**src/rtl/aes128_type_pkg.sv**
```systemverilog
// ----------------------------------------------------------------------------
// aes128_type_pkg
// Shared types and constants for the AES128 byte-serial datapath.
//   AES128_N_BYTES : bytes per AES state
//   COL_*          : byte-collector FSM state encodings
//   err_code_e     : collector error causes reported on err_code_o
// ----------------------------------------------------------------------------
package aes128_type_pkg;

    localparam int unsigned AES128_N_BYTES = 16;

    // Collector FSM states
    localparam logic [1:0] COL_IDLE    = 2'd0;
    localparam logic [1:0] COL_COLLECT = 2'd1;
    localparam logic [1:0] COL_DONE    = 2'd2;

    typedef enum logic [1:0] {
        ERR_NONE       = 2'd0,
        ERR_DUP        = 2'd1,
        ERR_EARLY_DONE = 2'd2,
        ERR_ORDER      = 2'd3
    } err_code_e;

endpackage

```
**src/rtl/aes128_byte_collector.sv**
```systemverilog
// ----------------------------------------------------------------------------
// aes128_byte_collector
// Receiving end of the byte-serial sub-bytes stream. Captures indexed bytes
// into a registered N_BYTES-byte state, tracks which indices have arrived and
// reports completion or protocol errors.
//
// Optional build macro: AES128_COLLECT_INORDER_CHECK_EN
//   defined   : beats must arrive with addr_i equal to the running expected
//               index, otherwise err_code_o = 3 (byte still written)
//   undefined : any index permutation completes
//
// Ports:
//   clk_i       in   clock, rising edge
//   rst_i       in   synchronous active-high reset
//   start_i     in   arm/restart the collector (clears mask and errors)
//   data_i      in   byte value
//   addr_i      in   byte index of data_i
//   valid_i     in   data_i/addr_i qualify this cycle
//   done_i      in   producer end-of-burst pulse
//   state_o     out  collected state, byte k at state_o[k]
//   busy_o      out  high while collecting
//   complete_o  out  one-cycle pulse: all bytes received without error
//   err_o       out  sticky protocol error
//   err_code_o  out  cause of first error (0 none, 1 dup, 2 early done, 3 order)
// ----------------------------------------------------------------------------
module aes128_byte_collector
    import aes128_type_pkg::*;
#(
    parameter int unsigned N_BYTES = AES128_N_BYTES
) (
    input  logic                         clk_i,
    input  logic                         rst_i,
    input  logic                         start_i,
    input  logic [7:0]                   data_i,
    input  logic [$clog2(N_BYTES)-1:0]   addr_i,
    input  logic                         valid_i,
    input  logic                         done_i,
    output logic [N_BYTES-1:0][7:0]      state_o,
    output logic                         busy_o,
    output logic                         complete_o,
    output logic                         err_o,
    output logic [1:0]                   err_code_o
);

    localparam int unsigned AW = $clog2(N_BYTES);
    localparam logic [AW:0] N_EXT = (AW+1)'(N_BYTES);

    logic [1:0]              fsm_q,   fsm_d;
    logic [N_BYTES-1:0][7:0] state_q, state_d;
    logic [N_BYTES-1:0]      mask_q,  mask_d;
    logic                    err_q,   err_d;
    err_code_e               code_q,  code_d;

`ifdef AES128_COLLECT_INORDER_CHECK_EN
    localparam logic [AW-1:0] LAST_IDX = AW'(N_BYTES - 1);
    localparam logic [AW-1:0] IDX_ONE  = AW'(1);
    logic [AW-1:0]           exp_q,   exp_d;
`endif

    logic                    in_range;
    logic [N_BYTES-1:0]      onehot;
    logic [N_BYTES-1:0]      mask_next;
    logic                    mask_full;
    logic                    beat_err;
    err_code_e               beat_code;

    // Index range guard only matters for non-power-of-2 N_BYTES.
    assign in_range = ({1'b0, addr_i} < N_EXT);

    always_comb begin
        onehot = '0;
        if (in_range) begin
            onehot[addr_i] = 1'b1;
        end
        mask_next = mask_q | (valid_i ? onehot : '0);
        mask_full = &mask_next;
    end

    // Error raised by the current beat; duplicate takes precedence over order.
    always_comb begin
        beat_err  = 1'b0;
        beat_code = ERR_NONE;
        if (valid_i && in_range && mask_q[addr_i]) begin
            beat_err  = 1'b1;
            beat_code = ERR_DUP;
        end
`ifdef AES128_COLLECT_INORDER_CHECK_EN
        else if (valid_i && in_range && (addr_i != exp_q)) begin
            beat_err  = 1'b1;
            beat_code = ERR_ORDER;
        end
        else if (valid_i && !in_range) begin
            beat_err  = 1'b1;
            beat_code = ERR_ORDER;
        end
`endif
    end

    always_comb begin
        fsm_d   = fsm_q;
        state_d = state_q;
        mask_d  = mask_q;
        err_d   = err_q;
        code_d  = code_q;
`ifdef AES128_COLLECT_INORDER_CHECK_EN
        exp_d   = exp_q;
`endif
        case (fsm_q)
            COL_IDLE: begin
                if (start_i) begin
                    fsm_d  = COL_COLLECT;
                    mask_d = '0;
                    err_d  = 1'b0;
                    code_d = ERR_NONE;
`ifdef AES128_COLLECT_INORDER_CHECK_EN
                    exp_d  = '0;
`endif
                end
            end

            COL_COLLECT: begin
                if (start_i) begin
                    // Restart wins; any coincident beat is dropped.
                    mask_d = '0;
                    err_d  = 1'b0;
                    code_d = ERR_NONE;
`ifdef AES128_COLLECT_INORDER_CHECK_EN
                    exp_d  = '0;
`endif
                end else begin
                    if (valid_i && in_range) begin
                        state_d[addr_i] = data_i;
                        mask_d          = mask_next;
`ifdef AES128_COLLECT_INORDER_CHECK_EN
                        exp_d = (exp_q == LAST_IDX) ? '0 : exp_q + IDX_ONE;
`endif
                    end
                    if (beat_err) begin
                        err_d = 1'b1;
                        if (!err_q) begin
                            code_d = beat_code;
                        end
                    end
                    // Full mask completes regardless of done_i.
                    if (mask_full) begin
                        fsm_d = COL_DONE;
                    end else if (done_i) begin
                        fsm_d = COL_IDLE;
                        err_d = 1'b1;
                        if (!err_q && !beat_err) begin
                            code_d = ERR_EARLY_DONE;
                        end
                    end
                end
            end

            COL_DONE: begin
                if (start_i) begin
                    fsm_d  = COL_COLLECT;
                    mask_d = '0;
                    err_d  = 1'b0;
                    code_d = ERR_NONE;
`ifdef AES128_COLLECT_INORDER_CHECK_EN
                    exp_d  = '0;
`endif
                end else begin
                    fsm_d = COL_IDLE;
                end
            end

            default: begin
                fsm_d = COL_IDLE;
            end
        endcase
    end

    always_ff @(posedge clk_i) begin
        if (rst_i) begin
            fsm_q   <= COL_IDLE;
            state_q <= '0;
            mask_q  <= '0;
            err_q   <= 1'b0;
            code_q  <= ERR_NONE;
`ifdef AES128_COLLECT_INORDER_CHECK_EN
            exp_q   <= '0;
`endif
        end else begin
            fsm_q   <= fsm_d;
            state_q <= state_d;
            mask_q  <= mask_d;
            err_q   <= err_d;
            code_q  <= code_d;
`ifdef AES128_COLLECT_INORDER_CHECK_EN
            exp_q   <= exp_d;
`endif
        end
    end

    assign state_o    = state_q;
    assign busy_o     = (fsm_q == COL_COLLECT);
    // err_q already includes any error raised by the completing beat.
    assign complete_o = (fsm_q == COL_DONE) && !err_q;
    assign err_o      = err_q;
    assign err_code_o = code_q;

endmodule

```
**config.mk**
```make
export PLATFORM = asap7
export DESIGN_NAME = aes128_byte_collector
export DESIGN_NICKNAME = d
export VERILOG_FILES = /design/src/rtl/aes128_type_pkg.sv /design/src/rtl/aes128_byte_collector.sv
export SDC_FILE = /design/constraint.sdc
export NUM_CORES = 1
export LEC_CHECK = 0
export ABC_AREA = 1
export BUFFER_PORTS_ARGS = -buffer_cell BUFx4_ASAP7_75t_R
export CORE_MARGIN = 3
export CORE_UTILIZATION = 50
export CORNER = BC
export DETAILED_ROUTE_END_ITERATION = 7
export HOLD_SLACK_MARGIN = 8.0
export PLACE_DENSITY = 0.81
export SLEW_MARGIN = 15
export SYNTH_ARGS = -nofsm -noshare
export SYNTH_HDL_FRONTEND = slang
export SYNTH_SLANG_ARGS = --single-unit
```
**constraint.sdc**
```tcl
# times in ps, capacitances in fF
create_clock -name clk_i -period 250 [get_ports clk_i]
set_clock_uncertainty 5 [all_clocks]
set_input_delay 25 -clock clk_i [delete_from_list [all_inputs] [get_ports clk_i]]
set_output_delay 25 -clock clk_i [all_outputs]
set_load 0.5 [all_outputs]
```
======== Yosys cells after proc, flatten, opt, wreduce, memory -nomap -nowiden ========
Cells that the tools add are included.
word-level totals
  output and inout port bits .............. 133
  register bits after elaboration ......... 149
  bits of input ports ..................... 17
  logic and storage cells ................. 79
cells by class
  order comparisons ....................... 2
  multiplexer cells ....................... 34
  bitwise gates (word level) .............. 2
  reduce and logical (&&, ||, !) cells .... 14
  equal/unequal tests ..................... 7
operators by type and width
  kind                                                    number
  bitwise mux 128 bit                                     1
  two-way mux 16 bit                                      4
  demux 8 bit (select 4 bit)                              1
  case mux 16 bit (2 select lines)                        1
  two-way mux 2 bit                                       11
  bitwise OR 16 bit                                       1
  AND reduction 16 bit                                    1
  two-way mux 1 bit                                       10
  AND reduction 3 bit                                     3
  two-way mux 8 bit                                       1
  case mux 2 bit (3 select lines)                         1
  < comparator 4 x 5 -> 1 bit (second input constant)     1
  binary-select mux 1 bit (select 4 bit)                  1
  demux 1 bit (select 4 bit)                              1
  >= comparator 4 x 1 -> 1 bit (second input constant)    1
  logical AND 1 bit                                       4
  inequality test 2 bit (second input constant)           2
  case mux 2 bit (2 select lines)                         1
  inequality test 3 x 2 -> 1 bit (second input constant)  1
  inequality test 3 bit (second input constant)           1
  == test 2 x 1 -> 1 bit (second input constant)          1
  == test 2 bit (second input constant)                   1
  zero test 1 bit                                         2
  zero test 2 bit                                         1
  6 further kinds                                         6

======== Logic depth before layout (Yosys ltp) ========
Gate-level depths: netlist of the first run.
  depth in word-level cells ............... 11
  mapped depth ............................ 11
  depth with buffers taken out ............ 11

======== Worst setup path before layout of the first run ========
OpenSTA, ideal clock, no wires.
  path type ............................... flip-flop to flip-flop
  from .................................... register fsm_q[0]
  to ...................................... register state_q, in the netlist state_o[69]
  setup slack ............................. 43.0 ps
  required time ........................... 229.8 ps
  stages on the path, launching flop included .. 10
  data arrival time ....................... 186.8 ps
  path through ............................ DFFHQNx1 > NOR2x2 > AND2x4 > INVx6 > BUFx12f > OR5x1 > BUFx6f > BUFx12f > NAND2x1 > OA211x2
between the ends
  word-level cells in the longest chain between the ends .. 2
ends and longest elaborated chain
  element                        RTL line                      source
  start: declaration             aes128_byte_collector.sv:48   logic [1:0] fsm_q, fsm_d;
  start signal: assignment       aes128_byte_collector.sv:188  fsm_q <= fsm_d;
  == test 2 x 1 -> 1 bit         aes128_byte_collector.sv:108  case (fsm_q)
  AND reduction 3 bit (no line)  -
  end signal: assignment         aes128_byte_collector.sv:189  state_q <= state_d;
  end: declaration               aes128_byte_collector.sv:49   logic [N_BYTES-1:0][7:0] state_q, state_d;
No other way between the ends.
A chain may end at the register's enable or synchronous reset.

======== Final worst setup path of the first run ========
  from .................................... register fsm_q[0]
  to ...................................... register state_q, in the netlist state_o[51]
The elaborated chain is that of the path after synthesis.

==> results of run 1 <==
## power by group through the flow
stage                     clock [mW]  sequential [mW]  combinational (mW)
after floorplan                    0            0.940              0.0857
final                          0.921            0.912               0.124
after global routing           0.953            0.911               0.129
after detailed placement           0            0.940               0.109
after CTS                      0.926            0.912               0.123
after global placement             0            0.940               0.109
## placed cells by master (no fill, tap or decap), types with 3 or more instances in the layout
master	count
INVx1	178
BUFx4	150
DFFHQNx1	149
NAND2x1	139
OA211x2	128
BUFx2	39
NOR2x1	34
AOI21x1	27
AND3x1	23
AO21x1	18
BUFx10	16
BUFx3	16
OR5x1	14
OAI21x1	12
INVx2	6
INVx3	4
NOR3x1	3
BUFx6f	3
## final cells by class
type	instances	area, µm²	area share (%)
multi-input cells	406	41.60	34.18
inverters	185	8.252	6.782
well taps	102	2.974	2.444
clock buffers	22	4.666	3.834
repair buffers	206	19.81	16.28
flip-flops and latches	149	43.45	35.71
clock inverters	8	0.9331	0.7668
## path summary, 6_finish.rpt
| check | end | slack [ps] | cells after the start |
|---|---|---|---|
| worst max register to register | state_o[51]$_SDFFE_PP0P_ | 44 | 7 |
| worst min-delay path | mask_q[4]$_SDFFE_PP0P_ | 11 | 5 |
| worst max-delay path | state_o[51]$_SDFFE_PP0P_ | 44 | 7 |
| worst min register to register | state_o[31]$_SDFFE_PP0P_ | 47 | 2 |
## metrics by stage
stage	utilization, %	total power, mW
6_report	62.22	1.956
5_1_grt	62.22	1.993
4_1_cts	62.22	1.961
3_5_place_dp	57.94	1.049
3_3_place_gp	57.94	1.049
2_1_floorplan	-	1.025
## layer usage
metal	global-route usage [%]	up-vias	routed length, µm
M7	0	-	0
M6	0	0	0
M5	1.895	0	88
M4	3.790	83	361
M3	12.90	478	1098
M2	16.19	3923	905
M1	-	2877	-
## sequential cells by signal (all words and copies together) (netlist names)
name        cells
err_code_o      2
err_o           1
fsm_q           2
mask_q         16
state_o       128
## worst max-delay path, cell delays in order (launching register included)
cell and delay, ps:
DFFHQNx1 50, NOR2x2 16, AND2x4 19, INVx6 9, OR5x1 33, BUFx3 26, NAND2x1 12, OA211x2 20
## kinds of logic (layout without fill, tap and decap cells)
| logic type | Yosys count | after routing | synth area share (%) |
|---|---|---|---|
| simple gates | 220 | 220 | 20.08 |
| compound gates | 186 | 186 | 20.93 |
| buf+inv | 253 | 421 | 16.16 |
| flops | 149 | 149 | 42.83 |
==> impl_metrics.csv, run 1 <==
group,metric,value,unit
run_status,status,"complete, no violations",
sta,slew_violations,0,
sta,rsz0062_at_grt,"no",
setup_path,arrival,255,ps
sta,fin_crit_sh,82.31,%
clock_network,cts_resized,0,
logic_synthesis,yosys.area.top_type,"DFFHQNx1",
logic_synthesis,synthTopCellsByCount,"INVx1, DFFHQNx1, NAND2x1, OA211x2, NOR2x1",
setup_path,crit_path_start_kind,"register",
sta,max_clock_freq,4860,MHz
global_routing,grt_pass1_vias,6585,
setup_path,path_class,"register to register",
routing,dr.pass1.iters,4,
routing,drc,0,
clock_network,clock_latency,62,ps
logic_synthesis,synth_most_common_cell,"INVx1",
floorplanning,die_h,20.24,µm
sta,timing.final.ws_setup,44.23,ps
logic_synthesis,syn_nets,825,
setup_path,r2r_start,"fsm_q[0]$_SDFFE_PP0P_",
logic_synthesis,ys_top_cells_by_area,"DFFHQNx1, OA211x2, NAND2x1",
pwr,internal-power,1.499,mW
setup_path,crit_path_end_kind,"register",
global_routing,grt-ovfl-total,0,
logic_synthesis,synth_top_cell_area_share,42.83,%
global_routing,grt_pass1_wl,3691,µm
placement,place_inst,1010,
routing,vias,7361,
flow_run,max-cap-violations,0,
pwr,p_leak,82.72,nW
final_layout,final_area,121.7,µm²
routing,drt_first_iter_violations,271,
setup_path,critPathLaunch,"fsm_q[0]$_SDFFE_PP0P_",
logic_synthesis,syn_area,101.4,µm²
pwr,switching_share,23.35,%
clock_network,cts_buffers,17,
clock_network,clk_pin_slew,12,ps
logic_synthesis,ys_types,24,
logic_synthesis,yosysSeqAreaShare,42.83,%
final_layout,syn_to_final_growth,19.97,%
routing,wl,2453,µm
routing,wl_per_cell,2.276,µm
pwr,seq_power_share,46.6,%
pwr,power.switching,0.4568,mW
clock_network,postCtsSetupRepairBufs,0,
logic_synthesis,yosysWarnings,1,
sta,hold_slack,11.19,ps
routing,antenna_left,0,
sta,setup_violations,0,
global_routing,grt_use_total,7.107,%
logic_synthesis,syn_area_per_cell,0.1255,µm²
floorplanning,io_pins,150,
clock_network,ctsHoldBuffers,38,
setup_path,path_max_fanout,16,
floorplanning,initial_core_util,51.87,%
sta,hold_violations,0,
worst_hold_path,min_from,"addr_i[3]",
logic_synthesis,synth_cells,808,
logic_synthesis,synth.ff_latch_count,149,
worst_hold_path,hold_path_class,"input pin to register",
placement,placed_area,113.3,µm²
final_layout,n_antenna_cell,0,
logic_synthesis,ys.flop_type,"DFFHQNx1",
global_routing,grt_max_degree,42,
logic_synthesis,async_flop_share,0,%
sta,fin_crit,205.8,ps
final_layout,stdcell_count,1078,
pwr,pwr-share-clk,47.1,%
final_layout,finalNetCount,982,
clock_network,clock-sinks,149,
pwr,power_frac_comb,6.3,%
clock_network,cts_tree,"done",
setup_path,required,299,ps
sta,max_slew_margin,68.08,%
clock_network,clockBufferDepth,2,
routing,viasPerCell,6.828,
placement,dp_slack,26.42,ps
final_layout,nFillCells,964,
placement,dp_hpwl,1713,µm
pwr,powerDensity,16070,nW/µm²
sta,fin_setup_tns,0,ps
floorplanning,die_area,409.8,µm²
placement,io_buffers,149,
clock_network,root_buffer,"BUFx4",
final_layout,drive_gt1_share,38.73,%
placement,gp_congestion,0.5570,
floorplanning,die_w,20.24,µm
clock_network,htreeDepth,4,
sta,worst_slew_pin_slew,102.1,ps
pwr,ir_worst_vdd,0.006867,V
floorplanning,rows,51,
floorplanning,placeableCoreArea,195.6,µm²
No activity file was read; power rests on OpenSTA's default activity.
==> inputs of run 2 (changes only) <==
==> constraint.sdc (replaced) <==
# times in ps, capacitances in fF
create_clock -name clk_i -period 215 [get_ports clk_i]
set_clock_uncertainty 5 [all_clocks]
set_input_delay 21.5 -clock clk_i [delete_from_list [all_inputs] [get_ports clk_i]]
set_output_delay 21.5 -clock clk_i [all_outputs]
set_load 0.5 [all_outputs]
==> run 2 against run 1 <==
Register-to-register slack worse by 25 ps. Sequential power is 16% higher. Cell count is 0.28% higher. Design area is 0.35% higher. Clock power is 19% higher. Fmax is 4.8% higher. Core utilization is 0.22 points higher. Largest cell class unchanged.
==> impl_metrics.csv, run 2 (synthesized netlist as in run 1, its figures left out) <==
group,metric,value,unit
routing,viasPerCell,6.796,
sta,hold_slack,10.13,ps
sta,max_slew_margin,72.46,%
clock_network,clock-sinks,149,
sta,fin_crit,196.3,ps
setup_path,path_class,"register to register",
sta,worst_slew_pin_slew,88.13,ps
sta,slew_violations,0,
setup_path,arrival,244,ps
final_layout,finalNetCount,983,
sta,hold_violations,0,
sta,setup_violations,0,
clock_network,clock_latency,61,ps
setup_path,critPathLaunch,"fsm_q[0]$_SDFFE_PP0P_",
floorplanning,rows,51,
placement,io_buffers,149,
routing,drt_first_iter_violations,221,
sta,fin_setup_tns,0,ps
floorplanning,die_w,20.24,µm
floorplanning,initial_core_util,51.87,%
clock_network,cts_tree,"done",
sta,fin_crit_sh,91.29,%
routing,antenna_left,0,
pwr,switching_share,23.21,%
sta,rsz0062_at_grt,"no",
worst_hold_path,hold_path_class,"input pin to register",
placement,dp_hpwl,1721,µm
pwr,p_leak,83.72,nW
clock_network,htreeDepth,4,
routing,dr.pass1.iters,4,
run_status,status,"complete, no violations",
routing,drc,0,
clock_network,clk_pin_slew,13,ps
clock_network,root_buffer,"BUFx4",
pwr,p_total,2.305,mW
final_layout,final_cell_mix,"INVx1, BUFx4, DFFHQNx1",
setup_path,crit_path_end_kind,"register",
setup_path,r2r_start,"fsm_q[0]$_SDFFE_PP0P_",
clock_network,clockBufferDepth,2,
pwr,power_frac_comb,6.3,%
final_layout,nFillCells,997,
final_layout,drive_gt1_share,38.92,%
setup_path,path_max_fanout,16,
clock_network,cts_resized,0,
floorplanning,io_pins,150,
final_layout,largest_reg_flops,128,
final_layout,syn_to_final_growth,20.38,%
sta,timing.final.ws_setup,18.74,ps
pwr,seq_power_share,46.0,%
routing,wl_per_cell,2.239,µm
routing,wl,2420,µm
global_routing,grt_max_degree,69,
setup_path,crit_path_start_kind,"register",
pwr,power.switching,0.5349,mW
final_layout,layout_commonest_cell,"INVx1",
sta,max_clock_freq,5095,MHz
flow_run,max-cap-violations,0,
pwr,ir_worst_vdd,0.007632,V
routing,vias,7346,
global_routing,grt_use_total,6.997,%
placement,dp_slack,1.200,ps
floorplanning,die_area,409.8,µm²
pwr,pwr-share-clk,47.8,%
pwr,internal-power,1.770,mW
floorplanning,die_h,20.24,µm
final_layout,fin_util,62.44,%
global_routing,grt_pass1_wl,3637,µm
final_layout,n_antenna_cell,0,
floorplanning,placeableCoreArea,195.6,µm²
placement,gp_congestion,0.5439,
worst_hold_path,min_from,"data_i[3]",
global_routing,grt_pass1_vias,6560,
setup_path,required,263,ps
pwr,powerDensity,18880,nW/µm²
global_routing,grt-ovfl-total,0,
clock_network,cts_buffers,17,
-- run 2: worst paths after layout --
check	end	slack, ps	cells after the start
max	state_o[64]$_SDFFE_PP0P_	19	7
min	state_o[59]$_SDFFE_PP0P_	10	5
max reg2reg	state_o[64]$_SDFFE_PP0P_	19	7
min reg2reg	state_o[24]$_SDFFE_PP0P_	47	2
-- run 2: layout make-up --
cell class	instances	area, µm²	share of cell area [%]
clock inverters	7	0.6561	0.5373
inverters	185	8.252	6.758
multi-input cells	406	41.60	34.07
repair buffers	207	20.21	16.55
flip-flops and latches	149	43.45	35.58
well taps	102	2.974	2.436
clock buffers	25	4.972	4.072
-- run 2: timing repair --
action / 4_1_cts / 5_1_grt
hold buffers: 32 / 1
endpoints found under the hold margin: 126 / 1
setup buffers: 0 / 0
-- run 2: power by group through the flow --
stage	Clock (mW)	Combinational (mW)	Sequential (mW)
2_1_floorplan	0	0.0997	1.09
3_3_place_gp	0	0.130	1.09
3_5_place_dp	0	0.131	1.09
4_1_cts	1.10	0.144	1.06
5_1_grt	1.14	0.151	1.06
6_report	1.10	0.144	1.06
-- run 2: metrics by stage --
step                      cells  instance area (µm²)
final                      1081                122.1
after detailed placement   1016                114.1
after CTS                  1080                122.0
after floorplan             808                101.4
after global placement     1016                114.1
after global routing       1081                122.1
-- run 2: critical path, cell delays in order (launching register included) --
cell and delay [ps]:
DFFHQNx1 45, NOR2x2 14, AND2x4 18, INVx6 9, OR5x1 40, BUFx6f 22
NAND2x1 9, OA211x2 20
-- run 2: metal layers --
layer	part of all wire (%)	wire length, µm	up-vias	track usage [%]
M3	45	1092	424	13.01
M7	0	0	-	0
M5	3.9	94	0	1.934
M4	13	314	88	3.724
M6	0	0	0	0
M1	-	-	2881	-
M2	38	919	3953	15.52
==> inputs of run 3 (changes only) <==
--- a/config.mk
+++ b/config.mk
@@ -7,12 +7,14 @@
 export LEC_CHECK = 0
 export ABC_AREA = 1
 export BUFFER_PORTS_ARGS = -buffer_cell BUFx4_ASAP7_75t_R
+export CELL_PAD_IN_SITES_DETAIL_PLACEMENT = 1
+export CELL_PAD_IN_SITES_GLOBAL_PLACEMENT = 1
 export CORE_MARGIN = 3
-export CORE_UTILIZATION = 50
+export CORE_UTILIZATION = 44
 export CORNER = BC
 export DETAILED_ROUTE_END_ITERATION = 7
 export HOLD_SLACK_MARGIN = 8.0
-export PLACE_DENSITY = 0.81
+export PLACE_DENSITY = 0.89
 export SLEW_MARGIN = 15
 export SYNTH_ARGS = -nofsm -noshare
 export SYNTH_HDL_FRONTEND = slang
==> run 3 against run 2 <==
Sequential share of layout area is 0.32 points lower. Register-to-register slack worse by 9 ps. Clock power is 5% higher. Sequential cell count stayed put. Combinational power is 4% higher. Critical path depth stayed put. Clock-buffer cell count is 1 higher. Sequential power hardly changed. Power is 2.4% higher. Largest power group unchanged.
==> impl_metrics.csv, run 3 (synthesized netlist as in run 1, its figures left out) <==
group,metric,value,unit
setup_path,cp.depth,7,
clock_network,root_buffer,"BUFx4",
global_routing,grt-ovfl-total,0,
setup_path,crit_path_end_kind,"register",
pwr,power.switching,0.5447,mW
pwr,seq_power_share,44.9,%
placement,dp_hpwl,1898,µm
flow_run,max-cap-violations,0,
setup_path,crit_chain,"NOR2x2, AND2x4, INVx6, OR5x1, BUFx3, NAND2x1, OA211x2",
routing,viasPerCell,6.821,
clock_network,clockBufferDepth,2,
final_layout,finalNetCount,990,
routing,wl,2780,µm
routing,drt_first_iter_violations,197,
setup_path,cp_top_family,"simple AND/OR/NAND/NOR gates",
pwr,pwr-share-clk,48.8,%
setup_path,path_max_fanout,16,
sta,fin_crit_sh,95.69,%
setup_path,crit_buf_inv,2,
final_layout,nFillCells,1583,
global_routing,grt_pass1_wl,4073,µm
final_layout,syn_to_final_growth,21.48,%
setup_path,arrival,254,ps
setup_path,required,263,ps
sta,rsz0062_at_grt,"no",
setup_path,path_class,"register to register",
worst_hold_path,hold_path_class,"input pin to register",
final_layout,final_cell_mix,"INVx1, BUFx4, DFFHQNx1",
pwr,switching_share,23.08,%
clock_network,postCtsSetupRepairBufs,0,
sta,slew_violations,0,
clock_network,clock-sinks,149,
setup_path,slowest_delay,50,ps
global_routing,grt_pass1_vias,6858,
sta,fin_setup_tns,0,ps
routing,vias,7476,
sta,max_slew_margin,71.53,%
floorplanning,die_h,21.18,µm
final_layout,layout_commonest_cell,"INVx1",
clock_network,clk_pin_slew,13,ps
clock_network,htreeDepth,4,
worst_hold_path,hold_path_depth,5,
clock_network,cts_buffers,17,
placement,gp_congestion,0.5466,
sta,worst_slew_pin_slew,91.11,ps
pwr,ir_worst_vdd,0.006873,V
pwr,internal-power,1.816,mW
routing,m2_length,1077,µm
routing,wl_m4,290,µm
pwr,p_leak,84.09,nW
sta,max_clock_freq,4860,MHz
clock_network,cts_resized,0,
routing,antenna_left,0,
clock_network,ctsHoldBuffers,34,
floorplanning,placeableCoreArea,224.5,µm²
run_status,status,"complete, no violations",
setup_path,critPathSlowestCell,"DFFHQNx1",
floorplanning,io_pins,150,
pwr,power_frac_comb,6.4,%
floorplanning,die_area,448.7,µm²
final_layout,fin_util,54.88,%
clock_network,clock_latency,64,ps
floorplanning,rows,55,
routing,drc,0,
floorplanning,die_w,21.18,µm
placement,io_buffers,149,
setup_path,worstRegToRegCells,7,
clock_network,cts_tree,"done",
routing,wl_per_cell,2.536,µm
global_routing,grt_use_total,7.210,%
global_routing,grt_max_degree,55,
final_layout,largest_reg_flops,128,
sta,fin_crit,205.7,ps
setup_path,crit_path_start_kind,"register",
floorplanning,initial_core_util,45.18,%
sta,setup_violations,0,
final_layout,n_antenna_cell,0,
final_layout,drive_gt1_share,39.35,%
sta,hold_violations,0,
routing,wl_m3,1325,µm
pwr,powerDensity,19160,nW/µm²
routing,dr.pass1.iters,6,
## run 3: worst reg2reg max path: cells and delay by family, from the launching register on
family	cells	stage delay (ps)
AO/OA/AOI/OAI	1	21
AND/OR/NAND/NOR	4	84
buffers and inverters	2	35
flip-flops	1	50
## run 3: final cells by class
cell class,instances,area (µm²),area share (%)
tap,110,3.208,2.603
timing repair buffer,214,20.65,16.76
sequential,149,43.45,35.26
clock inverter,6,0.7873,0.6390
inverter,185,8.252,6.697
multi-input combinational,406,41.60,33.76
clock buffer,26,5.278,4.284
## run 3: metal layers
| metal | GRT usage (%) | share of wire, % | vias up |
|---|---|---|---|
| M7 | 0 | 0 | - |
| M6 | 0 | 0 | 0 |
| M5 | 1.747 | 3.1 | 0 |
| M4 | 3.323 | 10 | 85 |
| M3 | 14.41 | 48 | 399 |
| M2 | 15.52 | 39 | 4097 |
| M1 | - | - | 2895 |
## run 3: path summary, 6_finish.rpt
check / startpoint / endpoint / slack, ps
worst max-delay path: fsm_q[0]$_SDFFE_PP0P_ / state_o[2]$_SDFFE_PP0P_ / 9
worst min-delay path: start_i / err_o$_SDFFE_PP0P_ / 10
worst max register to register: fsm_q[0]$_SDFFE_PP0P_ / state_o[2]$_SDFFE_PP0P_ / 9
worst min register to register: state_o[62]$_SDFFE_PP0P_ / state_o[62]$_SDFFE_PP0P_ / 47
## run 3: power by group through the flow
stage          combinational, mW  clock (mW)  sequential, mW
2_1_floorplan             0.0997           0            1.09
4_1_cts                    0.148        1.15            1.06
3_3_place_gp               0.131           0            1.09
6_report                   0.150        1.15            1.06
3_5_place_dp               0.132           0            1.09
5_1_grt                    0.157        1.19            1.06
## run 3: through the flow
| step | power, mW | area [µm²] | setup WS, ps | cells | hold WS, ps |
|---|---|---|---|---|---|
| floorplan | 1.192 | 101.4 | 8.031 | 808 | 11.23 |
| global placement | 1.224 | 114.2 | 13.08 | 1023 | 31.70 |
| detailed placement | 1.225 | 114.2 | 9.764 | 1023 | 32.55 |
| CTS | 2.362 | 122.7 | 14.65 | 1089 | 8.513 |
| global route | 2.403 | 123.2 | 3.534 | 1096 | 9.106 |
| finish | 2.360 | 123.2 | 9.257 | 1096 | 9.906 |
